The PDK used here is ASAP7 with modified .lib files: the timing, capacitance and power values were changed, while the .lef, .gds and wire RC files are unchanged. All results below are for the modified .lib, and differ from what the original PDK gives.

**config.mk**
```make
export PLATFORM = asap7
export DESIGN_NAME = sub_share_arbiter_flat
export DESIGN_NICKNAME = d
export VERILOG_FILES = /design/src/rtl/sub_share_arbiter_pkg.sv /design/src/rtl/sub_share_arbiter_if.sv /design/src/rtl/sub_share_arbiter_rr_arbiter.sv /design/src/rtl/sub_share_arbiter.sv /design/src/flat_wrapper.sv
export SDC_FILE = /design/constraint.sdc
export NUM_CORES = 1
export LEC_CHECK = 0
export BUFFER_PORTS_ARGS = -buffer_cell BUFx2_ASAP7_75t_R
export CORE_MARGIN = 2
export CORE_UTILIZATION = 54
export CORNER = TC
export CTS_CLUSTER_DIAMETER = 8
export CTS_CLUSTER_SIZE = 20
export DETAILED_ROUTE_END_ITERATION = 8
export PLACE_DENSITY = 0.91
export REMOVE_ABC_BUFFERS = 1
export SLEW_MARGIN = 0
export SYNTH_ARGS = -nofsm -noshare
export SYNTH_HDL_FRONTEND = slang
export SYNTH_SLANG_ARGS = --single-unit
export TC_NLDM_LIB_FILES = /design/modified/asap7sc7p5t_AO_RVT_TT_nldm_211120.lib /design/modified/asap7sc7p5t_INVBUF_RVT_TT_nldm_220122.lib /design/modified/asap7sc7p5t_OA_RVT_TT_nldm_211120.lib /design/modified/asap7sc7p5t_SIMPLE_RVT_TT_nldm_211120.lib /design/modified/asap7sc7p5t_SEQ_RVT_TT_nldm_220123.lib
```
**constraint.sdc**
```tcl
# times in ps, capacitances in fF
create_clock -name clk -period 470 [get_ports clk]
set_input_delay 47 -clock clk [delete_from_list [all_inputs] [get_ports clk]]
set_output_delay 47 -clock clk [all_outputs]
set_load 1 [all_outputs]
```
**src/rtl/sub_share_arbiter_pkg.sv**
```systemverilog
// Shared types, constants and the signed-subtract overflow helper for the
// shared-subtractor arbiter.
package sub_share_pkg;

  localparam int         OP_W        = 8;
  localparam logic [7:0] OVF_CNT_MAX = 8'hFF;

  typedef enum logic {
    ST_EMPTY = 1'b0,
    ST_FULL  = 1'b1
  } stage_state_e;

  // Two's-complement overflow of a - b, judged on the raw operands so that
  // b = -128 needs no special case.
  function automatic logic sub_ovf(input logic [OP_W-1:0] a,
                                   input logic [OP_W-1:0] b,
                                   input logic [OP_W-1:0] d);
    return (a[OP_W-1] != b[OP_W-1]) && (d[OP_W-1] != a[OP_W-1]);
  endfunction

endpackage

```
**src/rtl/sub_share_arbiter_if.sv**
```systemverilog
// Requester and response bundle of the shared subtractor; slave is the
// arbiter side, master is the client/environment side.
interface sub_share_arbiter_if #(
  parameter int NREQ = 4,
  parameter int IDW  = 2
);
  logic [NREQ-1:0]   req_valid;
  logic [NREQ-1:0]   req_ready;
  logic [NREQ*8-1:0] req_A;
  logic [NREQ*8-1:0] req_B;
  logic              rsp_valid;
  logic              rsp_ready;
  logic [7:0]        rsp_result;
  logic              rsp_overflow;
  logic [IDW-1:0]    rsp_id;
  logic [7:0]        ovf_count;
  logic              ovf_clr;

  modport slave (
    input  req_valid, req_A, req_B, rsp_ready, ovf_clr,
    output req_ready, rsp_valid, rsp_result, rsp_overflow, rsp_id, ovf_count
  );

  modport master (
    output req_valid, req_A, req_B, rsp_ready, ovf_clr,
    input  req_ready, rsp_valid, rsp_result, rsp_overflow, rsp_id, ovf_count
  );
endinterface

```
**src/rtl/sub_share_arbiter_rr_arbiter.sv**
```systemverilog
// Round-robin arbiter: searches upward from a rotating priority pointer and
// moves the pointer past the winner whenever a grant is consumed.
module rr_arbiter #(
  parameter int NREQ = 4,
  parameter int IDW  = (NREQ > 1) ? $clog2(NREQ) : 1
) (
  input  logic            clk,
  input  logic            rst,
  input  logic [NREQ-1:0] req,
  input  logic            advance,
  output logic [NREQ-1:0] grant,
  output logic [IDW-1:0]  idx,
  output logic            any_grant
);

  logic [IDW-1:0] ptr;

  function automatic int wrap_idx(input int base, input int k);
    int j;
    j = base + k;
    if (j >= NREQ) j = j - NREQ;
    return j;
  endfunction

  always_comb begin
    // NOTE: every output gets a default before the search so no path leaves
    // it unassigned and no latch is inferred.
    grant     = '0;
    idx       = '0;
    any_grant = 1'b0;
    for (int k = 0; k < NREQ; k++) begin
      if (!any_grant && req[wrap_idx(int'(ptr), k)]) begin
        any_grant                        = 1'b1;
        grant[wrap_idx(int'(ptr), k)]    = 1'b1;
        idx                              = IDW'(wrap_idx(int'(ptr), k));
      end
    end
  end

  // NOTE: state registers use non-blocking assignment so every flop samples
  // pre-edge values regardless of process ordering.
  always_ff @(posedge clk or posedge rst) begin
    if (rst) begin
      ptr <= '0;
    end else if (advance) begin
      ptr <= (int'(idx) == NREQ - 1) ? '0 : idx + IDW'(1);
    end
  end

endmodule

```
**src/rtl/sub_share_arbiter.sv**
```systemverilog
// Shares one 8-bit signed subtractor among NREQ requesters with round-robin
// arbitration, a single-entry result stage and a saturating overflow counter.
module sub_share_arbiter
  import sub_share_pkg::*;
#(
  parameter int NREQ = 4,
  parameter int IDW  = 2
) (
  input  logic                   clk,
  input  logic                   rst,
  sub_share_arbiter_if.slave     bus
);

  logic [NREQ-1:0] grant;
  logic [IDW-1:0]  win_idx;
  logic            any_grant;
  logic            can_accept;
  logic            accept;
  logic [OP_W-1:0] a_sel;
  logic [OP_W-1:0] b_sel;
  logic [OP_W-1:0] diff;
  logic            diff_ovf;

  stage_state_e    state_q;
  stage_state_e    state_d;
  logic            rsp_valid;

  logic [OP_W-1:0] result_q;
  logic            overflow_q;
  logic [IDW-1:0]  id_q;
  logic [7:0]      ovf_cnt_q;

  rr_arbiter #(
    .NREQ (NREQ),
    .IDW  (IDW)
  ) u_arb (
    .clk       (clk),
    .rst       (rst),
    .req       (bus.req_valid),
    .advance   (accept),
    .grant     (grant),
    .idx       (win_idx),
    .any_grant (any_grant)
  );

  // A full stage being drained this cycle can take a new op: 1 op/cycle.
  assign can_accept = !rsp_valid || bus.rsp_ready;
  assign accept     = any_grant && can_accept && !rst;
  assign bus.req_ready = rst ? '0 : (grant & {NREQ{can_accept}});

  // Single shared subtractor fed through the grant mux.
  assign a_sel    = bus.req_A[win_idx*OP_W +: OP_W];
  assign b_sel    = bus.req_B[win_idx*OP_W +: OP_W];
  assign diff     = a_sel - b_sel;
  assign diff_ovf = sub_ovf(a_sel, b_sel, diff);

  always_ff @(posedge clk or posedge rst) begin
    if (rst) begin
      state_q <= ST_EMPTY;
    end else begin
      state_q <= state_d;
    end
  end

  always_comb begin
    state_d = state_q;
    case (state_q)
      ST_EMPTY: if (accept) state_d = ST_FULL;
      ST_FULL: begin
        if (accept)             state_d = ST_FULL;
        else if (bus.rsp_ready) state_d = ST_EMPTY;
      end
      default: state_d = ST_EMPTY;
    endcase
  end

  always_comb begin
    rsp_valid = (state_q == ST_FULL);
  end

  always_ff @(posedge clk or posedge rst) begin
    if (rst) begin
      result_q   <= '0;
      overflow_q <= 1'b0;
      id_q       <= '0;
    end else if (accept) begin
      result_q   <= diff;
      overflow_q <= diff_ovf;
      id_q       <= win_idx;
    end
  end

  // Clear wins over a coincident overflow increment.
  always_ff @(posedge clk or posedge rst) begin
    if (rst) begin
      ovf_cnt_q <= '0;
    end else if (bus.ovf_clr) begin
      ovf_cnt_q <= '0;
    end else if (accept && diff_ovf && (ovf_cnt_q != OVF_CNT_MAX)) begin
      ovf_cnt_q <= ovf_cnt_q + 8'd1;
    end
  end

  assign bus.rsp_valid    = rsp_valid;
  assign bus.rsp_result   = result_q;
  assign bus.rsp_overflow = overflow_q;
  assign bus.rsp_id       = id_q;
  assign bus.ovf_count    = ovf_cnt_q;

endmodule
```
**src/flat_wrapper.sv**
```systemverilog
// flat-port wrapper written by rule: the top's interface ports become plain ports
module sub_share_arbiter_flat import sub_share_pkg::*;
#(
  parameter int NREQ = 4,
  parameter int IDW  = 2
)
  (clk, rst, bus_req_valid, bus_req_A, bus_req_B, bus_rsp_ready, bus_ovf_clr, bus_req_ready, bus_rsp_valid, bus_rsp_result, bus_rsp_overflow, bus_rsp_id, bus_ovf_count);
  sub_share_arbiter_if #(.NREQ(NREQ), .IDW(IDW)) bus_i ();
  input  logic clk;
  input  logic rst;
  input wire logic [$bits(bus_i.req_valid)-1:0] bus_req_valid;
  input wire logic [$bits(bus_i.req_A)-1:0] bus_req_A;
  input wire logic [$bits(bus_i.req_B)-1:0] bus_req_B;
  input wire logic [$bits(bus_i.rsp_ready)-1:0] bus_rsp_ready;
  input wire logic [$bits(bus_i.ovf_clr)-1:0] bus_ovf_clr;
  output wire logic [$bits(bus_i.req_ready)-1:0] bus_req_ready;
  output wire logic [$bits(bus_i.rsp_valid)-1:0] bus_rsp_valid;
  output wire logic [$bits(bus_i.rsp_result)-1:0] bus_rsp_result;
  output wire logic [$bits(bus_i.rsp_overflow)-1:0] bus_rsp_overflow;
  output wire logic [$bits(bus_i.rsp_id)-1:0] bus_rsp_id;
  output wire logic [$bits(bus_i.ovf_count)-1:0] bus_ovf_count;
  assign bus_i.req_valid = bus_req_valid;
  assign bus_i.req_A = bus_req_A;
  assign bus_i.req_B = bus_req_B;
  assign bus_i.rsp_ready = bus_rsp_ready;
  assign bus_i.ovf_clr = bus_ovf_clr;
  assign bus_req_ready = bus_i.req_ready;
  assign bus_rsp_valid = bus_i.rsp_valid;
  assign bus_rsp_result = bus_i.rsp_result;
  assign bus_rsp_overflow = bus_i.rsp_overflow;
  assign bus_rsp_id = bus_i.rsp_id;
  assign bus_ovf_count = bus_i.ovf_count;
  sub_share_arbiter #(.NREQ(NREQ), .IDW(IDW)) u_core (.clk(clk), .rst(rst), .bus(bus_i));
endmodule
```
**asap7_excerpts/config.mk**
```make
# From asap7/config.mk (excerpt)
# A value set with ?= is a default, which the design's own settings replace.
export DONT_USE_CELLS          = *x1p*_ASAP7* *xp*_ASAP7*
export DONT_USE_CELLS          += SDF* ICG*
export IO_PLACER_H             ?= M4
export IO_PLACER_V             ?= M5
export PLACE_DENSITY ?= 0.60
export MIN_ROUTING_LAYER       ?= M2
export MIN_CLK_ROUTING_LAYER   ?= M4
export MAX_ROUTING_LAYER       ?= M7
```
**asap7_excerpts/tech.lef**
```lef
# From asap7/lef/asap7_tech_1x_201209.lef (excerpt)
LAYER M1
  TYPE ROUTING ;
  DIRECTION VERTICAL ;
  PITCH 0.036 ;
  WIDTH 0.018 ;
END M1
LAYER M2
  TYPE ROUTING ;
  DIRECTION HORIZONTAL ;
  WIDTH 0.018 ;
  PITCH 0.045 0.036 ;
END M2
LAYER M3
  TYPE ROUTING ;
  DIRECTION VERTICAL ;
  PITCH 0.036 ;
  WIDTH 0.018 ;
END M3
LAYER M4
  TYPE ROUTING ;
  DIRECTION HORIZONTAL ;
  PITCH 0.048 ;
  WIDTH 0.024 ;
END M4
LAYER M5
  TYPE ROUTING ;
  DIRECTION VERTICAL ;
  PITCH 0.048 ;
  WIDTH 0.024 ;
END M5
LAYER M6
  TYPE ROUTING ;
  DIRECTION HORIZONTAL ;
  PITCH 0.064 ;
  WIDTH 0.032 ;
END M6
LAYER M7
  TYPE ROUTING ;
  DIRECTION VERTICAL ;
  PITCH 0.064 ;
  WIDTH 0.032 ;
  TYPE ROUTING ;
  DIRECTION VERTICAL ;
END M7
# From asap7/lef/asap7sc7p5t_28_R_1x_220121a.lef (excerpt)
SITE asap7sc7p5t
  CLASS CORE ;
  SIZE 0.054 BY 0.270 ;
END asap7sc7p5t
```
**asap7_excerpts/setRC.tcl**
```tcl
# From asap7/setRC.tcl (excerpt)
# Resistance in kohm and capacitance in fF, per um of wire. Final timing uses extracted values instead.
set_layer_rc -layer M2 -resistance 4.62311E-02 -capacitance 1.84542E-01
set_layer_rc -layer M3 -resistance 3.63251E-02 -capacitance 1.53955E-01
set_layer_rc -layer M4 -resistance 2.03083E-02 -capacitance 1.89434E-01
set_layer_rc -layer M5 -resistance 1.93005E-02 -capacitance 1.71593E-01
set_layer_rc -layer M6 -resistance 1.18619E-02 -capacitance 1.76146E-01
set_layer_rc -layer M7 -resistance 1.25311E-02 -capacitance 1.47030E-01
set_wire_rc -signal -resistance 3.23151E-02 -capacitance 1.73323E-01
set_wire_rc -clock -resistance 5.13971E-02 -capacitance 1.44549E-01
```
**asap7_excerpts/modified/cells.lib**
```liberty
/* modified .lib (not the original values) */
/* Excerpt of the modified library that the flow read. Cells: for some kinds of gate, the type with
   the most total area after synthesis of run 1. It also covers part of the worst setup path after
   layout of run 1. Some of that path's arcs have their delay table, with only the index points near
   the path's slews and loads. The other tables are samples, cut to their first index points. All
   files have the units and conditions of the first. Everything else is left out. */
/* /design/modified/asap7sc7p5t_AO_RVT_TT_nldm_211120.lib (modified) */
library (asap7sc7p5t_AO_RVT_TT_nldm_211120) {
  delay_model : table_lookup;
  capacitive_load_unit (1,ff);
  leakage_power_unit : "1pW";
  time_unit : "1ps";
  voltage_unit : "1V";
  nom_voltage : 0.7;
  lu_table_template (delay_template_7x7_x1) {
    variable_1 : input_net_transition;
    variable_2 : total_output_net_capacitance;
  }
  power_lut_template (power_template_7x7_x1) {
    variable_1 : input_transition_time;
    variable_2 : total_output_net_capacitance;
  }
  cell (AO211x2_ASAP7_75t_R) {
    area : 0.23328;
    leakage_power () {
      value : 174.621;
    }
    pin (Y) {
      direction : output;
      function : "(A1 * A2) + (B) + (C)";
      internal_power () {
        related_pin : "C";
        when : "(!A1 * !A2 * !B)";
        rise_power (power_template_7x7_x1) {
          index_1 ("5, 10, 20");
          index_2 ("1.44, 2.88, 5.76");
          values ( \
            "0.129161, 0.136009, 0.143413", \
            "0.122843, 0.129501, 0.136814", \
            "0.114385, 0.118975, 0.125553" \
          );
        }
      }
    }
    pin (A1) {
      direction : input;
      capacitance : 0.967978;
    }
    pin (A2) {
      direction : input;
      capacitance : 0.912057;
    }
    pin (B) {
      direction : input;
      capacitance : 0.877543;
    }
    pin (C) {
      direction : input;
      capacitance : 0.92006;
    }
  }
  cell (AO21x1_ASAP7_75t_R) {
    area : 0.08748;
    pin (Y) {
      direction : output;
      function : "(A1 * A2) + (B)";
      timing () {
        related_pin : "A1";
        timing_sense : positive_unate;
        timing_type : combinational;
        cell_rise (delay_template_7x7_x1) {
          index_1 ("10, 20");
          index_2 ("5.76, 11.52");
          values ( \
            "29.8457, 47.3731", \
            "31.4426, 48.9696" \
          );
        }
      }
    }
    pin (A1) {
      direction : input;
      capacitance : 0.594947;
    }
    pin (A2) {
      direction : input;
      capacitance : 0.609921;
    }
    pin (B) {
      direction : input;
      capacitance : 0.610689;
    }
  }
}
/* /design/modified/asap7sc7p5t_INVBUF_RVT_TT_nldm_220122.lib (modified) */
library (asap7sc7p5t_INVBUF_RVT_TT_nldm_211120) {
  lu_table_template (delay_template_7x7_x1) {
    variable_1 : input_net_transition;
    variable_2 : total_output_net_capacitance;
  }
  cell (BUFx2_ASAP7_75t_R) {
    area : 0.0729;
    leakage_power () {
      value : 120.055;
    }
    pin (Y) {
      direction : output;
      function : "A";
    }
    pin (A) {
      direction : input;
      capacitance : 0.550307;
    }
  }
  cell (BUFx6f_ASAP7_75t_R) {
    area : 0.1458;
    pin (Y) {
      direction : output;
      function : "A";
      timing () {
        related_pin : "A";
        timing_sense : positive_unate;
        timing_type : combinational;
        cell_rise (delay_template_7x7_x1) {
          index_1 ("80, 160");
          index_2 ("5.76, 11.52");
          values ( \
            "38.1966, 43.0821", \
            "48.498, 53.6323" \
          );
        }
      }
    }
    pin (A) {
      direction : input;
      capacitance : 1.23896;
    }
  }
  cell (INVx1_ASAP7_75t_R) {
    area : 0.04374;
    leakage_power () {
      value : 32.7416;
    }
    pin (Y) {
      direction : output;
      function : "!A";
      timing () {
        related_pin : "A";
        timing_sense : negative_unate;
        timing_type : combinational;
        cell_rise (delay_template_7x7_x1) {
          index_1 ("40, 80");
          index_2 ("1.44, 2.88, 5.76");
          values ( \
            "22.5615, 30.7773, 43.5585", \
            "30.6544, 42.2274, 59.2084" \
          );
        }
      }
    }
    pin (A) {
      direction : input;
      capacitance : 0.638526;
    }
  }
}
/* /design/modified/asap7sc7p5t_OA_RVT_TT_nldm_211120.lib (modified) */
library (asap7sc7p5t_OA_RVT_TT_nldm_211120) {
  lu_table_template (delay_template_7x7_x1) {
    variable_1 : input_net_transition;
    variable_2 : total_output_net_capacitance;
  }
  power_lut_template (power_template_7x7_x1) {
    variable_1 : input_transition_time;
    variable_2 : total_output_net_capacitance;
  }
  cell (OA211x2_ASAP7_75t_R) {
    area : 0.11664;
    leakage_power () {
      value : 131.51;
    }
    pin (Y) {
      direction : output;
      function : "(A1 * B * C) + (A2 * B * C)";
      internal_power () {
        related_pin : "C";
        when : "(!A1 * A2 * B)";
        rise_power (power_template_7x7_x1) {
          index_1 ("5, 10");
          index_2 ("1.44, 2.88");
          values ( \
            "0.169679, 0.175253", \
            "0.167902, 0.173601" \
          );
        }
      }
    }
    pin (A1) {
      direction : input;
      capacitance : 0.517378;
    }
    pin (A2) {
      direction : input;
      capacitance : 0.547922;
    }
    pin (B) {
      direction : input;
      capacitance : 0.417441;
    }
    pin (C) {
      direction : input;
      capacitance : 0.428721;
    }
  }
  cell (OA21x2_ASAP7_75t_R) {
    area : 0.10206;
    pin (Y) {
      direction : output;
      function : "(A1 * B) + (A2 * B)";
      timing () {
        related_pin : "A2";
        timing_sense : positive_unate;
        timing_type : combinational;
        cell_rise (delay_template_7x7_x1) {
          index_1 ("40, 80, 160");
          index_2 ("1.44, 2.88, 5.76");
          values ( \
            "25.2801, 28.3994, 33.7122", \
            "31.1432, 34.2862, 39.6418", \
            "39.0086, 42.3265, 47.7855" \
          );
        }
      }
    }
    pin (A1) {
      direction : input;
      capacitance : 0.587965;
    }
    pin (A2) {
      direction : input;
      capacitance : 0.619984;
    }
    pin (B) {
      direction : input;
      capacitance : 0.607013;
    }
  }
}
/* /design/modified/asap7sc7p5t_SIMPLE_RVT_TT_nldm_211120.lib (modified) */
library (asap7sc7p5t_SIMPLE_RVT_TT_nldm_211120) {
  lu_table_template (delay_template_7x7_x1) {
    variable_1 : input_net_transition;
    variable_2 : total_output_net_capacitance;
  }
  cell (AND2x2_ASAP7_75t_R) {
    area : 0.08748;
    leakage_power () {
      value : 191.726;
    }
    pin (Y) {
      direction : output;
      function : "(A * B)";
      timing () {
        related_pin : "A";
        timing_sense : positive_unate;
        timing_type : combinational;
        cell_rise (delay_template_7x7_x1) {
          index_1 ("5, 10, 20");
          index_2 ("1.44, 2.88, 5.76");
          values ( \
            "11.9692, 14.1763, 18.0109", \
            "12.7153, 14.9157, 18.7651", \
            "14.1372, 16.3339, 20.1735" \
          );
        }
      }
    }
    pin (A) {
      direction : input;
      capacitance : 0.473659;
    }
    pin (B) {
      direction : input;
      capacitance : 0.515796;
    }
  }
  cell (MAJx2_ASAP7_75t_R) {
    area : 0.13122;
    leakage_power () {
      value : 141.582;
    }
    pin (Y) {
      direction : output;
      function : "(A * B) + (A * C) + (B * C)";
      timing () {
        related_pin : "A";
        timing_sense : positive_unate;
        timing_type : combinational;
        cell_rise (delay_template_7x7_x1) {
          index_1 ("5, 10");
          index_2 ("1.44, 2.88");
          values ( \
            "18.5355, 21.8246", \
            "19.7973, 23.0798" \
          );
        }
      }
    }
    pin (A) {
      direction : input;
      capacitance : 0.723118;
    }
    pin (B) {
      direction : input;
      capacitance : 1.36453;
    }
    pin (C) {
      direction : input;
      capacitance : 1.1604;
    }
  }
  cell (NAND2x1_ASAP7_75t_R) {
    area : 0.08748;
    leakage_power () {
      value : 121.343;
    }
    pin (Y) {
      direction : output;
      function : "(!A) + (!B)";
      timing () {
        related_pin : "A";
        timing_sense : negative_unate;
        timing_type : combinational;
        cell_rise (delay_template_7x7_x1) {
          index_1 ("5, 10, 20");
          index_2 ("0.72, 1.44, 2.88");
          values ( \
            "7.1602, 9.2055, 13.1947", \
            "8.34382, 10.4563, 14.4322", \
            "10.868, 12.9406, 16.9658" \
          );
        }
      }
    }
    pin (A) {
      direction : input;
      capacitance : 1.04959;
    }
    pin (B) {
      direction : input;
      capacitance : 1.04975;
    }
  }
  cell (NOR2x1_ASAP7_75t_R) {
    area : 0.08748;
    leakage_power () {
      value : 116.529;
    }
    pin (Y) {
      direction : output;
      function : "(!A * !B)";
      timing () {
        related_pin : "A";
        timing_sense : negative_unate;
        timing_type : combinational;
        cell_rise (delay_template_7x7_x1) {
          index_1 ("5, 10, 20");
          index_2 ("0.72, 1.44, 2.88");
          values ( \
            "6.36236, 8.28569, 12.0747", \
            "7.39311, 9.33163, 13.1403", \
            "9.02966, 11.1867, 15.0158" \
          );
        }
      }
    }
    pin (A) {
      direction : input;
      capacitance : 1.12152;
    }
    pin (B) {
      direction : input;
      capacitance : 1.13924;
    }
  }
  cell (OR3x1_ASAP7_75t_R) {
    area : 0.08748;
    leakage_power () {
      value : 110.641;
    }
    pin (Y) {
      direction : output;
      function : "(A) + (B) + (C)";
      timing () {
        related_pin : "A";
        timing_sense : positive_unate;
        timing_type : combinational;
        cell_rise (delay_template_7x7_x1) {
          index_1 ("5, 10, 20");
          index_2 ("0.72, 1.44");
          values ( \
            "11.5751, 14.2375", \
            "13.0329, 15.6904", \
            "15.5342, 18.1981" \
          );
        }
      }
    }
    pin (A) {
      direction : input;
      capacitance : 0.804452;
    }
    pin (B) {
      direction : input;
      capacitance : 0.752164;
    }
    pin (C) {
      direction : input;
      capacitance : 0.752553;
    }
  }
  cell (TIEHIx1_ASAP7_75t_R) {
    area : 0.04374;
    leakage_power () {
      value : 0.569941;
    }
    pin (H) {
      direction : output;
      function : "1";
    }
  }
  cell (XNOR2x2_ASAP7_75t_R) {
    area : 0.16038;
    leakage_power () {
      value : 255.46;
    }
    pin (Y) {
      direction : output;
      function : "(A * B) + (!A * !B)";
      timing () {
        related_pin : "A";
        timing_sense : positive_unate;
        timing_type : combinational;
        when : "B";
        cell_rise (delay_template_7x7_x1) {
          index_1 ("5, 10, 20");
          index_2 ("1.44, 2.88, 5.76");
          values ( \
            "15.4174, 18.0193, 22.4877", \
            "16.2303, 18.8319, 23.3011", \
            "17.8131, 20.4061, 24.8586" \
          );
        }
      }
    }
    pin (A) {
      direction : input;
      capacitance : 1.05047;
    }
    pin (B) {
      direction : input;
      capacitance : 1.01558;
    }
  }
}
/* /design/modified/asap7sc7p5t_SEQ_RVT_TT_nldm_220123.lib (modified) */
library (asap7sc7p5t_SEQ_RVT_TT_nldm_220123) {
  lu_table_template (delay_template_7x7) {
    variable_1 : input_net_transition;
    variable_2 : total_output_net_capacitance;
  }
  power_lut_template (passive_power_template_7x1) {
    variable_1 : input_transition_time;
  }
  cell (DFFASRHQNx1_ASAP7_75t_R) {
    area : 0.37908;
    leakage_power () {
      value : 302.983;
    }
    pin (QN) {
      direction : output;
      function : "IQN";
      timing () {
        related_pin : "CLK";
        timing_sense : non_unate;
        timing_type : rising_edge;
        cell_fall (delay_template_7x7) {
          index_1 ("40, 80, 160");
          index_2 ("5.76, 11.52");
          values ( \
            "60.3302, 74.6104", \
            "65.7584, 80.0408", \
            "73.157, 87.4276" \
          );
        }
      }
    }
    pin (CLK) {
      direction : input;
      capacitance : 0.624914;
      internal_power () {
        when : "(!D * !RESETN * !SETN * !QN)";
        rise_power (passive_power_template_7x1) {
          index_1 ("5, 10");
          values ( \
            "0.221622, 0.21921" \
          );
        }
      }
    }
    pin (D) {
      direction : input;
      capacitance : 0.758267;
    }
    pin (RESETN) {
      direction : input;
      capacitance : 0.998717;
    }
    pin (SETN) {
      direction : input;
      capacitance : 1.45726;
    }
    ff (IQN,IQNN) {
      clear : "!SETN";
      clocked_on : "CLK";
      next_state : "!D";
      preset : "!RESETN";
    }
  }
}
```
The following results are with the modified .lib, not the original.
=== After elaboration in Yosys (flattened, before gate mapping) ===
Cells that the tools add are included.

* Reduce and logical (&&, ||, !) cells: 19
* $lt $le $gt $ge: 16
* Bitwise gates (word level): 5
* Multiply operators: 0
* Shift operators: 2
* Divide/modulo/power cells: 0
* $add $sub $neg: 10
* Mux-type cells: 48
* Equality and inequality tests: 4

{| class="wikitable"
|+ Operator list
! kind !! count
|-
| $lt 32x4->1 const B || 8
|-
| $mux 32 || 8
|-
| $ge 32x1->1 const B || 4
|-
| $shiftx 32x6->8 || 2
|-
| $mux 4 || 5
|-
| $mux 1 || 19
|-
| $mux 8 || 2
|-
| $logic_and 1x1->1 || 12
|-
| $or 4x4->4 || 3
|-
| $sub 3x3->4 const B || 3
|-
| $mux 2 || 5
|-
| $ge 3x3->1 const B || 3
|-
| $add 8x1->8 const B || 1
|-
| $bmux 1 s2 || 4
|-
| $demux 1 s2 || 4
|-
| $ne 8x8->1 const B || 1
|-
| $sub 8x8->8 || 1
|-
| $add 2x2->3 const B || 2
|-
| $logic_not 1->1 || 5
|-
| $and 4x4->4 || 1
|-
| $sub 2x3->4 const B || 1
|-
| $add 2x1->3 const B || 1
|-
| $ge 2x3->1 const B || 1
|-
| $add 2x1->2 const B || 1
|-
| other kinds (6) || 7
|}

* Bits in registers: 22
* Output and inout bits: 24
* Memory bits (read-only): 0
* Memory bits (writable): 0
* Bits in latches: 0
* Memories kept: 0

=== Logic depth before layout (Yosys ltp) ===
Gate-level depths: netlist of run 1.

* Depth after elaboration: 23
* Gate-level depth with buffers: 15
* Depth with buffers taken out: 12

=== Modules after synthesis ===
Synthesis of run 1 repeated with hierarchy kept, for this count alone.

* Cell total of the unflattened synthesis: 305
* Area, all modules: 36.640 um^2

{| class="wikitable"
|+ By module, submodules not included
! module !! sequential area each (um^2) !! times used !! cells each !! area an instance (um^2)
|-
| sub_share_arbiter || 7.582 || 1 || 266 || 32.338
|-
| rr_arbiter || 0.758 || 1 || 39 || 4.301
|}

=== Worst setup path after synthesis of run 1 ===
No wires, ideal clock.

* Path type: input port to flip-flop
* Start: in bus_req_valid[2]
* End: reg u_core.ovf_cnt_q[1] (netlist: u_core.bus.ovf_count[1])
* Stages: 14
* Buffers on the path: 5
* Data required time: 451.4 ps
* Arrival time: 392.1 ps
* Path slack: 59.3 ps
* Library setup time: 18.6 ps
* Cell sequence: BUFx6f -> OA211x2 -> BUFx6f -> OAI21x1 -> BUFx6f -> AOI211x1 -> OA211x2 -> OR5x1 -> AO21x1 -> BUFx6f -> AO21x2 -> AO21x1 -> BUFx6f -> AOI211x1

* Longest elaborated chain between the ends: 20
* Elaborated cells on any way between the ends: 37
* Those cells by class: add/sub (1); eq/ne (2); shift (2); mux (20); reduce/logical (12)

{| class="wikitable"
|+ Ends and longest elaborated chain
! element !! RTL line !! RTL
|-
| from (decl) || flat_wrapper.sv:11 || <nowiki>input wire logic [$bits(bus_i.req_valid)-1:0] bus_req_valid;</nowiki>
|-
| $bmux 1 s2 || sub_share_arbiter_rr_arbiter.sv:32 || <nowiki>if (!any_grant && req[wrap_idx(int'(ptr), k)]) begin</nowiki>
|-
| $mux 1 (implied by the code) (2 in series) || sub_share_arbiter_rr_arbiter.sv:32 ||
|-
| $mux 1 || sub_share_arbiter_rr_arbiter.sv:32 ||
|-
| $logic_not 1->1 || sub_share_arbiter_rr_arbiter.sv:32 ||
|-
| $logic_and 1x1->1 || sub_share_arbiter_rr_arbiter.sv:32 ||
|-
| $mux 1 || sub_share_arbiter_rr_arbiter.sv:32 ||
|-
| $logic_not 1->1 || sub_share_arbiter_rr_arbiter.sv:32 ||
|-
| $logic_and 1x1->1 || sub_share_arbiter_rr_arbiter.sv:32 ||
|-
| [... 2 more ...] || -- ||
|-
| $logic_and 1x1->1 || sub_share_arbiter_rr_arbiter.sv:32 ||
|-
| $mux 2 || sub_share_arbiter_rr_arbiter.sv:32 ||
|-
| $shiftx 32x6->8, on equally long branches || sub_share_arbiter.sv:52, sub_share_arbiter.sv:53 ||
|-
| $sub 8x8->8 || sub_share_arbiter.sv:54 || <nowiki>assign diff = a_sel - b_sel;</nowiki>
|-
| $ne 1x1->1 || sub_share_arbiter_pkg.sv:18 || <nowiki>return (a[OP_W-1] != b[OP_W-1]) && (d[OP_W-1] != a[OP_W-1]);</nowiki>
|-
| $logic_and 1x1->1 || sub_share_arbiter_pkg.sv:18 ||
|-
| $logic_and 1x1->1 (*) (2 in series) || sub_share_arbiter.sv:99 || <nowiki>end else if (accept && diff_ovf && (ovf_cnt_q != OVF_CNT_MAX)) begin</nowiki>
|-
| $reduce_bool 2->1 (no source line) (*) || -- ||
|-
| to (signal assigned) || sub_share_arbiter.sv:100 || <nowiki>ovf_cnt_q <= ovf_cnt_q + 8'd1;</nowiki>
|-
| to (decl) || sub_share_arbiter.sv:31 || <nowiki>logic [7:0] ovf_cnt_q;</nowiki>
|}

Every way passes the cells marked *; elsewhere a longest branch is shown, timed or not. The select of a mux whose other input is x is not followed.
A chain may end at the register's enable or synchronous reset.

=== Final worst setup path of run 1 ===
* Start: reg u_core.u_arb.ptr[1]
* End: reg u_core.ovf_cnt_q[0] (netlist: u_core.bus.ovf_count[0])

* Longest elaborated chain between the ends: 22
* Elaborated cells on any way between the ends: 52
* Those cells by class: add/sub (8); order compare (4); eq/ne (2); shift (2); mux (24); reduce/logical (12)

{| class="wikitable"
|+ Ends and longest elaborated chain
! element !! RTL line !! RTL
|-
| from (decl) || sub_share_arbiter_rr_arbiter.sv:16 || <nowiki>logic [IDW-1:0] ptr;</nowiki>
|-
| from (signal assigned) || sub_share_arbiter_rr_arbiter.sv:46 || <nowiki>ptr <= (int'(idx) == NREQ - 1) ? '0 : idx + IDW'(1);</nowiki>
|-
| parallel branches: the longest is 19 deep, another holds $sub 3x3->4 || -- ||
|-
| $logic_and 1x1->1 (*) (2 in series) || sub_share_arbiter.sv:99 ||
|-
| $reduce_bool 2->1 (no source line) (*) || -- ||
|}

Every way passes the cells marked *. The select of a mux whose other input is x is not followed.

=== The excerpt's cells in the synthesized netlist of run 1 ===
{| class="wikitable"
|+ Instances and area
! library cell !! count !! area (um^2)
|-
| DFFASRHQNx1 || 22 || 8.340
|-
| OA211x2 || 40 || 4.666
|-
| AO211x2 || 18 || 4.199
|-
| AND2x2 || 26 || 2.274
|-
| AO21x1 || 25 || 2.187
|-
| XNOR2x2 || 9 || 1.443
|-
| BUFx2 || 18 || 1.312
|-
| INVx1 || 28 || 1.225
|-
| OR3x1 || 14 || 1.225
|-
| OA21x2 || 10 || 1.021
|-
| NOR2x1 || 11 || 0.962
|-
| BUFx6f || 6 || 0.875
|-
| NAND2x1 || 8 || 0.700
|-
| MAJx2 || 3 || 0.394
|-
| TIEHIx1 || 1 || 0.044
|-
| other types (21) || 72 || 9.637
|-
| all cells || 311 || 40.503
|}

=== Slew, load and delay along the final worst setup path of run 1 ===
Loads are pin plus wire capacitance. Wire resistance can move a delay away from a plain table lookup.

* Path type: flip-flop to flip-flop
* Clock arrival at the launching flip-flop: 59.6 ps

{| class="wikitable"
|+ Arcs
! library cell !! timing arc !! edge in and out !! wire delay to the input (ps) !! input transition (ps) !! fanout !! load capacitance (fF) !! cell delay (ps) !! output arrival (ps)
|-
| DFFASRHQNx1 || CLK -> QN || rise -> fall || 0.0 || 55.1 || 7 || 6.04 || 62.6 || 122.2
|-
| INVx1 || A -> Y || fall -> rise || 0.8 || 40.2 || 3 || 2.13 || 26.5 || 149.5
|-
| AO21x1 || A2 -> Y || rise -> rise || 0.1 || 31.5 || 2 || 1.70 || 21.5 || 171.1
|-
| AO221x1 || A2 -> Y || rise -> rise || 0.1 || 15.3 || 13 || 14.02 || 62.4 || 233.6
|-
| BUFx6f || A -> Y || rise -> rise || 0.6 || 104.1 || 12 || 10.07 || 44.5 || 278.8
|-
| AOI211x1 || C -> Y || rise -> fall || 1.6 || 25.4 || 2 || 1.37 || 12.4 || 292.8
|-
| AO221x1 || C -> Y || fall -> fall || 0.1 || 29.5 || 3 || 4.72 || 39.5 || 332.4
|-
| OAI21x1 || A1 -> Y || fall -> rise || 0.3 || 31.0 || 3 || 2.94 || 22.8 || 355.5
|-
| AO21x1 || A2 -> Y || rise -> rise || 0.3 || 30.0 || 7 || 7.16 || 37.7 || 393.5
|-
| AO21x2 || A1 -> Y || rise -> rise || 0.8 || 53.6 || 3 || 2.38 || 24.5 || 418.8
|-
| AO21x1 || A1 -> Y || rise -> rise || 0.1 || 13.0 || 8 || 8.31 || 36.9 || 455.8
|-
| OA21x2 || A2 -> Y || rise -> rise || 2.1 || 62.7 || 1 || 0.94 || 27.5 || 485.4
|}

* Arrival time: 485.5 ps
* Data required time: 518.2 ps
* Path slack: 32.7 ps

The following results are with the modified .lib, not the original.
==> impl_metrics.csv, run 1 <==
group,metric,value,unit
cts,cts-htree-levels,1,
worst_hold_path,hold_start,"bus_ovf_clr",
route,post-route-drc-count,0,
timing,tightest_slew,104,ps
cells_and_area,drive_gt1_share,55.3,%
route,drt_first_iter_violations,160,
cts,cts_setup_buffers,0,
timing,drv_slew,0,
synthesis,yosys_register_bits,22,
floorplanning,die_w,12.7,um
cts,clockRootBuffer,"BUFx2",
timing,min_period,437,ps
cts,cts.sink_count,22,
global_routing,track_usage,6.99,%
cells_and_area,final_common_cell,"BUFx2",
worst_setup_path,worst_path_max_delay_cell,"DFFASRHQNx1",
cts,cts_made_buffers,3,
cells_and_area,fin_util,68.2,%
cts,cts_tree,"done",
synthesis,synth_area_per_cell,0.130,um^2
worst_hold_path,min_to,"u_core.bus.ovf_count[4]$_DFFE_PP0P_",
worst_setup_path,cp.arrival,485,ps
cells_and_area,fill_cells,399,
synthesis,netlist_instances,311,
worst_hold_path,holdPathStages,2,
worst_setup_path,timing.rr.start,"u_core.u_arb.ptr[1]$_DFFE_PP0P_",
pwr,peakVddDrop,3.60,mV
pwr,p_total,595,uW
floorplanning,io_pins,96,
global_routing,grt_pass1_wl,1540,um
synthesis,netlist_area,40.5,um^2
route,drtPass1Iterations,5,
cts,hold_buffers,1,
worst_setup_path,path_common_cell,"AO21x1",
route,wl_per_cell,2.04,um
synthesis,ys.warnings.count,1,
synthesis,yosys-top-cells-area,"DFFASRHQNx1, OA211x2, AO211x2",
timing,fin_hold_ws,10.4,ps
worst_setup_path,r2r_cells,11,
cells_and_area,num-nets-final,483,
worst_setup_path,worstPathCellList,"INVx1 > AO21x1 > AO221x1 > BUFx6f > AOI211x1 > AO221x1 > OAI21x1 > AO21x1 > AO21x2 > AO21x1 > OA21x2",
timing,max_clock_freq,2.29,GHz
global_routing,grt_pass1_vias,3139,
timing,timing.final.crit_share,93.0,%
worst_setup_path,critPathRequiredTime,518,ps
cts,clk_pin_slew,55,ps
worst_setup_path,crit_path_start_kind,"register",
cells_and_area,area_growth,21.0,%
timing,finalHoldViolations,0,
place,post-dp-hpwl,801,um
synthesis,synth.distinct_cells,36,
worst_setup_path,rrSetupSlack,33,ps
global_routing,grt_max_degree,31,
worst_setup_path,crit_path_end_kind,"register",
cells_and_area,num_antenna_cells,0,
synthesis,yosysSeqAreaShare,20.6,%
place,place_congestion,0.582,
run_status,status,"finished clean",
cts,cts_resized,0,
pwr,power.leakage,32.8,nW
route,ant_nets,0,
place,io_buffers,95,
cts,clk_latency,60,ps
cts,cts_max_path_buffers,2,
synthesis,post-synth-top-area-fraction,20.6,%
floorplanning,num_rows,31,
floorplanning,start_util,56.4,%
timing,relSlewSlack,67.4,%
floorplanning,dieArea,160,um^2
route,dr_total_vias,3354,
cells_and_area,final_cell_mix,"BUFx2, OA211x2, INVx1",
route,viasPerCell,7.12,
global_routing,gr-total-overflow,0,
pwr,power_density,12100,mW/mm^2
route,routed_wl,960,um
worst_setup_path,crit_type,"reg -> reg",
worst_setup_path,rr_endpoint,"u_core.bus.ovf_count[0]$_DFFE_PP0P_",
timing,skew,6.28,ps
floorplanning,die_y,12.7,um
worst_setup_path,cp_slowest_stage_delay,63,ps
worst_hold_path,min_path_type,"in -> reg",
worst_setup_path,cp_max_fo,13,
synthesis,synth_top_area_cell,"DFFASRHQNx1",
timing,rsz0062_at_grt,"false",
timing,setup_viol,0,
floorplanning,core_area,71.9,um^2
run,cap_viol_max_count,0,
[cells by family (layout without fill, tap and decap cells)]
logic type      count (synthesis)  in the layout  share of synthesized area, %
xor+xnor                       11             11                          4.36
buf+inv                        59            136                          9.94
flops                          22             22                          20.6
simple gates                   78             78                          17.4
compound gates                136            136                          46.2
other cells                     1             22                         0.108
fa+ha+maj                       4              4                          1.48
[metrics by stage]
step / cells / TNS [ps] / setup WS (ps) / cell area, um^2
3_3_place_gp: 466 / 0 / 43.0 / 48.3
6_report: 471 / 0 / 32.7 / 49.0
3_5_place_dp: 466 / 0 / 35.9 / 48.3
2_1_floorplan: 302 / -176 / -21.9 / 38.7
5_1_grt: 471 / 0 / 20.7 / 49.0
4_1_cts: 471 / 0 / 36.3 / 49.0
[final cells by class]
cell class / count / area (um^2) / share of cell area (%)
clock buffer: 4 / 0.656 / 1.34
inverter: 29 / 1.28 / 2.62
multi-input combinational: 229 / 28.1 / 57.4
sequential: 22 / 8.34 / 17.0
tap: 62 / 1.81 / 3.69
tie: 22 / 0.962 / 1.96
timing repair buffer: 103 / 7.84 / 16.0
[power breakdown]
group	switching (mW)	total, mW	internal (mW)	leakage (nW)
logic	0.227	0.460	0.233	28.2
registers	0.0124	0.0704	0.0580	3.81
clock network	0.0220	0.0649	0.0429	0.810
total	0.262	0.595	0.333	32.8
[synthesized netlist by cell type (all sizes together)]
cell and count:
AO211 18, OR2 5, AOI22 1, OR4 7
OAI21 3, AO22 1, OR5 1, OA211 40
INV 29, AND3 5, AND2 26, AOI221 1
MAJ 3, AOI21 9, XNOR2 9, OAI22 1
AOI211 19, AO21 26, OA21 10, AO221 4
OR3 14, XOR2 2, OA33 1, FA 1
OA31 2, NOR3 1, DFFASRHQN 22, TIEHI 1
NAND2 8, NOR2 11, BUF 30
[registers in the layout, summed over array words and instances (netlist names)]
register and count:
u_core.bus.ovf_count 8, u_core.bus.rsp_id 2, u_core.bus.rsp_result 8, u_core.bus.rsp_overflow 1
u_core.u_arb.ptr 2, u_core.bus.rsp_valid 1
[critical path: cells and delay by family (launching register included)]
kind                   cells  cell delay, ps
AO/OA/AOI/OAI              9             285
buffers and inverters      2              71
flip-flops                 1              63
[metal layers]
| metal | GRT usage, % | wire length [um] |
|---|---|---|
| M3 | 13.3 | 435 |
| M2 | 14.6 | 331 |
| M7 | 0 | 0 |
| M6 | 0 | 0 |
| M4 | 4.32 | 151 |
| M5 | 1.95 | 42 |
[worst max-delay path by stage]
stage,from,to,slack (ps),cells past startpoint
CTS,u_core.u_arb.ptr[1]$_DFFE_PP0P_,u_core.bus.ovf_count[0]$_DFFE_PP0P_,36,11
detailed placement,bus_req_valid[1],u_core.bus.ovf_count[3]$_DFFE_PP0P_,36,12
global route,u_core.u_arb.ptr[1]$_DFFE_PP0P_,u_core.bus.ovf_count[0]$_DFFE_PP0P_,21,11
global placement,bus_req_valid[1],u_core.bus.ovf_count[3]$_DFFE_PP0P_,43,12
finish,u_core.u_arb.ptr[1]$_DFFE_PP0P_,u_core.bus.ovf_count[0]$_DFFE_PP0P_,33,11
floorplan,u_core.u_arb.ptr[0]$_DFFE_PP0P_,u_core.bus.ovf_count[7]$_DFFE_PP0P_,-22,9
Note: power is estimated with default switching activity, not from simulation.
==> run 2, diff against run 1 <==
Settings changed: ABC_AREA set to 1, CORE_UTILIZATION 54 to 57, GPL_ROUTABILITY_DRIVEN set to 0, TNS_END_PERCENT set to 30.
The following results are with the modified .lib, not the original.
==> run 2 against run 1 <==
  * Worst hold slack gained 0.62 ps
  * Largest cell class unchanged
  * Critical endpoint is now u_core.bus.ovf_count[3]$_DFFE_PP0P_
  * Via count grew 32%
  * Clock skew shrank 0.60 ps
  * Synthesized cell count grew 59%
  * Maximum frequency shrank 6.1%
  * Flip-flop and latch count is the same
  * Critical path depth grew 7
==> impl_metrics.csv, run 2 <==
group,metric,value,unit
timing,setup_viol,0,
route,routed_wl,1250,um
floorplanning,start_util,60.0,%
cells_and_area,area_growth,15.4,%
cts,cts_made_buffers,3,
route,drtPass1Iterations,3,
floorplanning,die_y,14.1,um
synthesis,yosysSeqAreaShare,14.2,%
route,dr_wl_m4,136,um
cells_and_area,num_antenna_cells,0,
synthesis,post-synth-top-area-fraction,15.0,%
route,wl_m2,408,um
cts,cts-htree-levels,1,
synthesis,synth_top_area_cell,"NAND3x1",
synthesis,synth-async-reset-ratio,100,%
timing,timing.final.crit_share,99.1,%
route,post-route-drc-count,0,
route,dr_total_vias,4424,
floorplanning,core_area,97.6,um^2
place,io_buffers,95,
synthesis,yosys-top-cells-area,"NAND3x1, DFFASRHQNx1, NAND2x1",
global_routing,grt_max_degree,45,
timing,finalHoldViolations,0,
synthesis,synthTopCellsByCount,"NAND2x1, INVx1, NAND3x1",
worst_setup_path,worst_path_max_delay_cell,"DFFASRHQNx1",
global_routing,grt_pass1_vias,4336,
worst_setup_path,cp_slowest_stage_delay,74,ps
place,post-dp-hpwl,1060,um
global_routing,grt_pass1_wl,2000,um
timing,max_clock_freq,2.15,GHz
synthesis,netlist_instances,495,
worst_setup_path,crit_path_end_kind,"register",
cts,cts_max_path_buffers,2,
worst_setup_path,worstSetupEndpoint,"u_core.bus.ovf_count[3]$_DFFE_PP0P_",
route,viasPerCell,6.52,
timing,min_period,466,ps
worst_setup_path,r2r_cells,18,
global_routing,gr-total-overflow,0,
cells_and_area,num-nets-final,681,
timing,drv_slew,0,
worst_setup_path,cp.arrival,522,ps
synthesis,synth_area_per_cell,0.118,um^2
synthesis,ys.warnings.count,1,
worst_setup_path,crit_path_start_kind,"register",
synthesis,netlist_area,58.6,um^2
cts,cts_tree,"done",
cells_and_area,fin_util,69.3,%
route,ant_nets,0,
synthesis,synth.most_common_cell,"NAND2x1",
run_status,status,"finished clean",
worst_setup_path,path_common_cell,"NAND2x1",
cells_and_area,final_common_cell,"BUFx2",
floorplanning,die_w,14.1,um
timing,skew,5.67,ps
floorplanning,io_pins,96,
cts,clk_pin_slew,52,ps
route,drt_first_iter_violations,111,
worst_setup_path,worstPathCellList,"BUFx6f > AND2x2 > OAI21x1 > AND3x1 > NAND2x2 > BUFx24 > NAND3x1 > NAND2x1 > NAND2x1 > NAND2x1 > NAND2x2 > INVx1 > AOI21x1 > NOR2x2 > OAI21x1 > AOI21x1 > NAND3x1 > NAND2x1",
cts,clk_latency,59,ps
global_routing,track_usage,7.33,%
floorplanning,num_rows,36,
synthesis,synth-main-ff-cell,"DFFASRHQNx1",
route,m3_length,646,um
worst_setup_path,crit_type,"reg -> reg",
floorplanning,dieArea,200,um^2
worst_hold_path,min_path_type,"in -> reg",
synthesis,yosys_register_bits,22,
worst_setup_path,crit_start,"u_core.u_arb.ptr[0]$_DFFE_PP0P_",
worst_setup_path,rr_endpoint,"u_core.bus.ovf_count[3]$_DFFE_PP0P_",
place,post-place-cells,669,
cells_and_area,drive_gt1_share,30.1,%
run,cap_viol_max_count,0,
route,wl_per_cell,1.84,um
cells_and_area,post-route-cell-area,67.6,um^2
timing,tightest_slew,256,ps
worst_setup_path,critPathRequiredTime,526,ps
worst_setup_path,cp_max_fo,44,
cells_and_area,stdcell_count,679,
cells_and_area,final_cell_mix,"BUFx2, NAND2x1, INVx1",
timing,relSlewSlack,20.1,%
worst_setup_path,rrSetupSlack,4,ps
worst_setup_path,timing.rr.start,"u_core.u_arb.ptr[0]$_DFFE_PP0P_",
cts,cts.sink_count,22,
timing,fin_hold_ws,11.1,ps
synthesis,synth.distinct_cells,32,
place,postPlaceCellArea,66.2,um^2
cts,clockRootBuffer,"BUFx2",
-- run 2: layer usage --
metal	vias up	global-route usage, %	part of all wire [%]
M1	1790	-	-
M2	2321	15.1	33
M3	250	15.9	52
M4	61	2.49	11
M5	2	1.86	4.7
M6	0	0	0
M7	-	0	0
-- run 2: logic make-up after synthesis --
family          share of synthesized area (%)
compound gates                           21.3
xor+xnor                                 6.32
fa+ha+maj                               0.348
buf+inv                                  11.6
flops                                    14.2
other cells                            0.0746
simple gates                             46.2
-- run 2: what timing repair did --
action                                  4_1_cts  5_1_grt
resized for setup                             0       10
endpoints found under the setup margin        0        8
endpoints found under the hold margin         0        1
setup buffers                                 0        4
hold buffers                                  0        1
-- run 2: stage by stage --
step,TNS (ps),setup WS (ps)
after floorplan,-759,-76.9
after global placement,0,24.6
after detailed placement,0,12.6
after CTS,0,4.80
after global routing,-2.66,-1.52
final,0,4.45
-- run 2: worst min path at each step --
| stage | startpoint | slack (ps) | cells past startpoint | to |
|---|---|---|---|---|
| floorplan | u_core.bus.rsp_id[0]$_DFFE_PP0P_ | 38 | 1 | u_core.bus.rsp_id[0]$_DFFE_PP0P_ |
| global placement | u_core.bus.rsp_id[0]$_DFFE_PP0P_ | 40 | 1 | u_core.bus.rsp_id[0]$_DFFE_PP0P_ |
| detailed placement | u_core.bus.rsp_id[0]$_DFFE_PP0P_ | 41 | 1 | u_core.bus.rsp_id[0]$_DFFE_PP0P_ |
| CTS | bus_ovf_clr | 2 | 2 | u_core.bus.ovf_count[0]$_DFFE_PP0P_ |
| global route | bus_rsp_ready | 10 | 3 | u_core.bus.rsp_valid$_DFF_PP0_ |
| finish | bus_rsp_ready | 11 | 3 | u_core.bus.rsp_valid$_DFF_PP0_ |
-- run 2: worst max-delay path: cells and delay by family, from the launching register on --
kind	cells	cell delay (ps)
AND/OR/NAND/NOR	11	173
flip-flops	1	74
buffers and inverters	3	93
AO/OA/AOI/OAI	4	90
-- run 2: cell type report --
class                   instances  area, um^2
fillers                       450        30.0
multi-input cells             383        43.4
tie cells                      22       0.962
well taps                      72        2.10
flip-flops and latches         22        8.34
clock buffers                   4       0.423
repair buffers                113        9.51
inverters                      63        2.86
Power of run 2 is left out: the tool's default activity adds up to more than one toggle a clock period on the data nets, which glitch-free logic cannot reach.
==> run 3, diff against run 2 <==
Settings changed: CORE_ASPECT_RATIO set to 1.25.
The following results are with the modified .lib, not the original.
==> run 3 against run 2 <==
  * Critical path type unchanged
  * Count of clock-buffer cells in the layout unchanged
  * Critical path depth up 1
  * First-iteration DRC count down 12%
  * Clock skew down 1.8 ps
  * Cell area up 0.69%
  * Maximum frequency up 2.7%
  * Largest cell class unchanged
  * Core utilization down 0.65 points
  * Global-route usage about the same
  * Routed wire length down 1.2%
  * Register-to-register slack better by 12 ps
==> impl_metrics.csv, run 3 (synthesized netlist as in run 2, its figures left out) <==
group,metric,value,unit
run_status,status,"finished clean",
timing,skew,3.91,ps
global_routing,grt_pass1_vias,4345,
worst_setup_path,cp_num_buf_inv,3,
cells_and_area,multi_input_comb_area,43.6,um^2
cts,cts_made_buffers,3,
cells_and_area,final_common_cell,"BUFx2",
cts,clk_pin_slew,32,ps
timing,drv_slew,0,
cells_and_area,final_cell_mix,"BUFx2, NAND2x1, INVx1",
worst_setup_path,cp_slowest_stage_delay,58,ps
global_routing,gr-total-overflow,0,
cts,cts.sink_count,22,
worst_setup_path,r2r_cells,19,
worst_setup_path,crit_path_start_kind,"register",
cells_and_area,fill_cells,494,
floorplanning,dieArea,200,um^2
floorplanning,die_y,15.3,um
worst_hold_path,holdPathStages,3,
cts,clockRootBuffer,"BUFx4",
worst_setup_path,cp.arrival,504,ps
cells_and_area,fin_util,68.6,%
route,wl_per_cell,1.79,um
global_routing,track_usage,7.34,%
floorplanning,core_area,99.2,um^2
worst_setup_path,crit_type,"reg -> reg",
route,drt_first_iter_violations,98,
route,ant_nets,0,
worst_setup_path,worstPathCellList,"BUFx6f > XNOR2x2 > OAI21x1 > AOI21x1 > NAND2x1 > NAND2x2 > BUFx24 > NAND3x1 > NAND2x1 > NAND2x1 > NAND2x1 > NAND2x2 > INVx1 > AOI21x1 > NOR2x2 > OAI21x1 > AOI21x1 > NAND3x1 > NAND2x1",
worst_hold_path,hold_start,"bus_rsp_ready",
timing,tightest_slew,264,ps
cells_and_area,drive_gt1_share,30.3,%
floorplanning,io_pins,96,
cts,cts_max_path_buffers,2,
place,post-dp-hpwl,1050,um
route,dr_total_vias,4424,
route,routed_wl,1240,um
timing,rsz0062_at_grt,"false",
timing,max_clock_freq,2.21,GHz
route,post-route-drc-count,0,
timing,timing.final.crit_share,96.5,%
global_routing,grt_pass1_wl,1970,um
cells_and_area,seqCellArea,8.34,um^2
timing,fin_hold_ws,9.91,ps
floorplanning,num_rows,41,
run,cap_viol_max_count,0,
global_routing,grt_max_degree,45,
worst_hold_path,min_to,"u_core.bus.rsp_valid$_DFF_PP0_",
worst_setup_path,timing.rr.start,"u_core.u_arb.ptr[0]$_DFFE_PP0P_",
cells_and_area,num-nets-final,681,
route,viasPerCell,6.42,
worst_setup_path,crit_path_end_kind,"register",
route,drtPass1Iterations,3,
cts,clk_latency,63,ps
cts,cts-htree-levels,1,
worst_setup_path,cpLargestDelayFamily,"simple AND/OR/NAND/NOR gates",
floorplanning,die_w,13.1,um
worst_setup_path,critPathRequiredTime,521,ps
timing,min_period,453,ps
floorplanning,start_util,59.1,%
place,io_buffers,95,
worst_setup_path,worst_path_max_delay_cell,"DFFASRHQNx1",
timing,tns,0,ps
worst_setup_path,path_common_cell,"NAND2x1",
worst_setup_path,cp_max_fo,43,
cts,cts_tree,"done",
timing,relSlewSlack,17.4,%
cells_and_area,area_growth,16.2,%
worst_setup_path,rrSetupSlack,17,ps
worst_hold_path,min_path_type,"in -> reg",
timing,finalHoldViolations,0,
timing,setup_viol,0,
worst_setup_path,rr_endpoint,"u_core.bus.ovf_count[6]$_DFFE_PP0P_",
cells_and_area,num_antenna_cells,0,
## run 3: cell types whose count changed in the layout (fill, tap and decap cells not counted)
cell / delta
NAND3x2: +1
BUFx2: -3
BUFx3: +2
BUFx24: +1
BUFx8: -1
INVx4: -1
INVx3: +1
BUFx16f: -1
BUFx4: +3
BUFx6f: -1
NAND3x1: -1
## run 3: timing repair
action | 4_1_cts | 5_1_grt
hold buffers | 0 | 1
hold endpoints to repair | 0 | 1
resized for setup | 0 | 2
setup buffers | 0 | 7
endpoints found under the setup margin | 0 | 8
## run 3: how the worst max path moves through the flow
stage / cells after the start / start / end
after floorplan: 17 / u_core.u_arb.ptr[0]$_DFFE_PP0P_ / u_core.bus.ovf_count[1]$_DFFE_PP0P_
after global placement: 19 / u_core.u_arb.ptr[0]$_DFFE_PP0P_ / u_core.bus.ovf_count[3]$_DFFE_PP0P_
after detailed placement: 19 / u_core.u_arb.ptr[0]$_DFFE_PP0P_ / u_core.bus.ovf_count[6]$_DFFE_PP0P_
after CTS: 19 / u_core.u_arb.ptr[0]$_DFFE_PP0P_ / u_core.bus.ovf_count[6]$_DFFE_PP0P_
after global routing: 19 / u_core.u_arb.ptr[0]$_DFFE_PP0P_ / u_core.bus.ovf_count[1]$_DFFE_PP0P_
final: 19 / u_core.u_arb.ptr[0]$_DFFE_PP0P_ / u_core.bus.ovf_count[6]$_DFFE_PP0P_
## run 3: metal layers
layer / routed length, um / GRT usage, % / vias to the layer above / share of wire [%]
M1: - / - / 1789 / -
M6: 0 / 0 / 0 / 0
M3: 637 / 16.4 / 244 / 52
M7: 0 / 0 / - / 0
M2: 400 / 14.0 / 2343 / 32
M5: 59 / 1.90 / 0 / 4.8
M4: 138 / 3.12 / 48 / 11
## run 3: through the flow
step	cell area, um^2	cells	setup WS [ps]
floorplan	55.6	490	-76.9
global placement	66.6	677	25.4
detailed placement	66.6	677	7.36
CTS	67.1	681	3.70
global route	68.1	689	1.37
finish	68.1	689	16.6
## run 3: final cells by class
class / instances / share of cell area (%)
clock buffers: 4 / 0.749
flip-flops and latches: 22 / 12.2
tie cells: 22 / 1.41
well taps: 82 / 3.51
repair buffers: 113 / 13.9
inverters: 63 / 4.18
multi-input cells: 383 / 64.0
## run 3: worst register-to-register path: cells and delay by family (launching register included)
| family | cells | stage delay, ps |
|---|---|---|
| and+or+nand+nor | 10 | 167 |
| AOI/OAI and AO/OA | 5 | 105 |
| DFF | 1 | 58 |
| buffers and inverters | 3 | 84 |
| xor gates and xnor gates | 1 | 28 |
Power of run 3 is left out for the same reason.
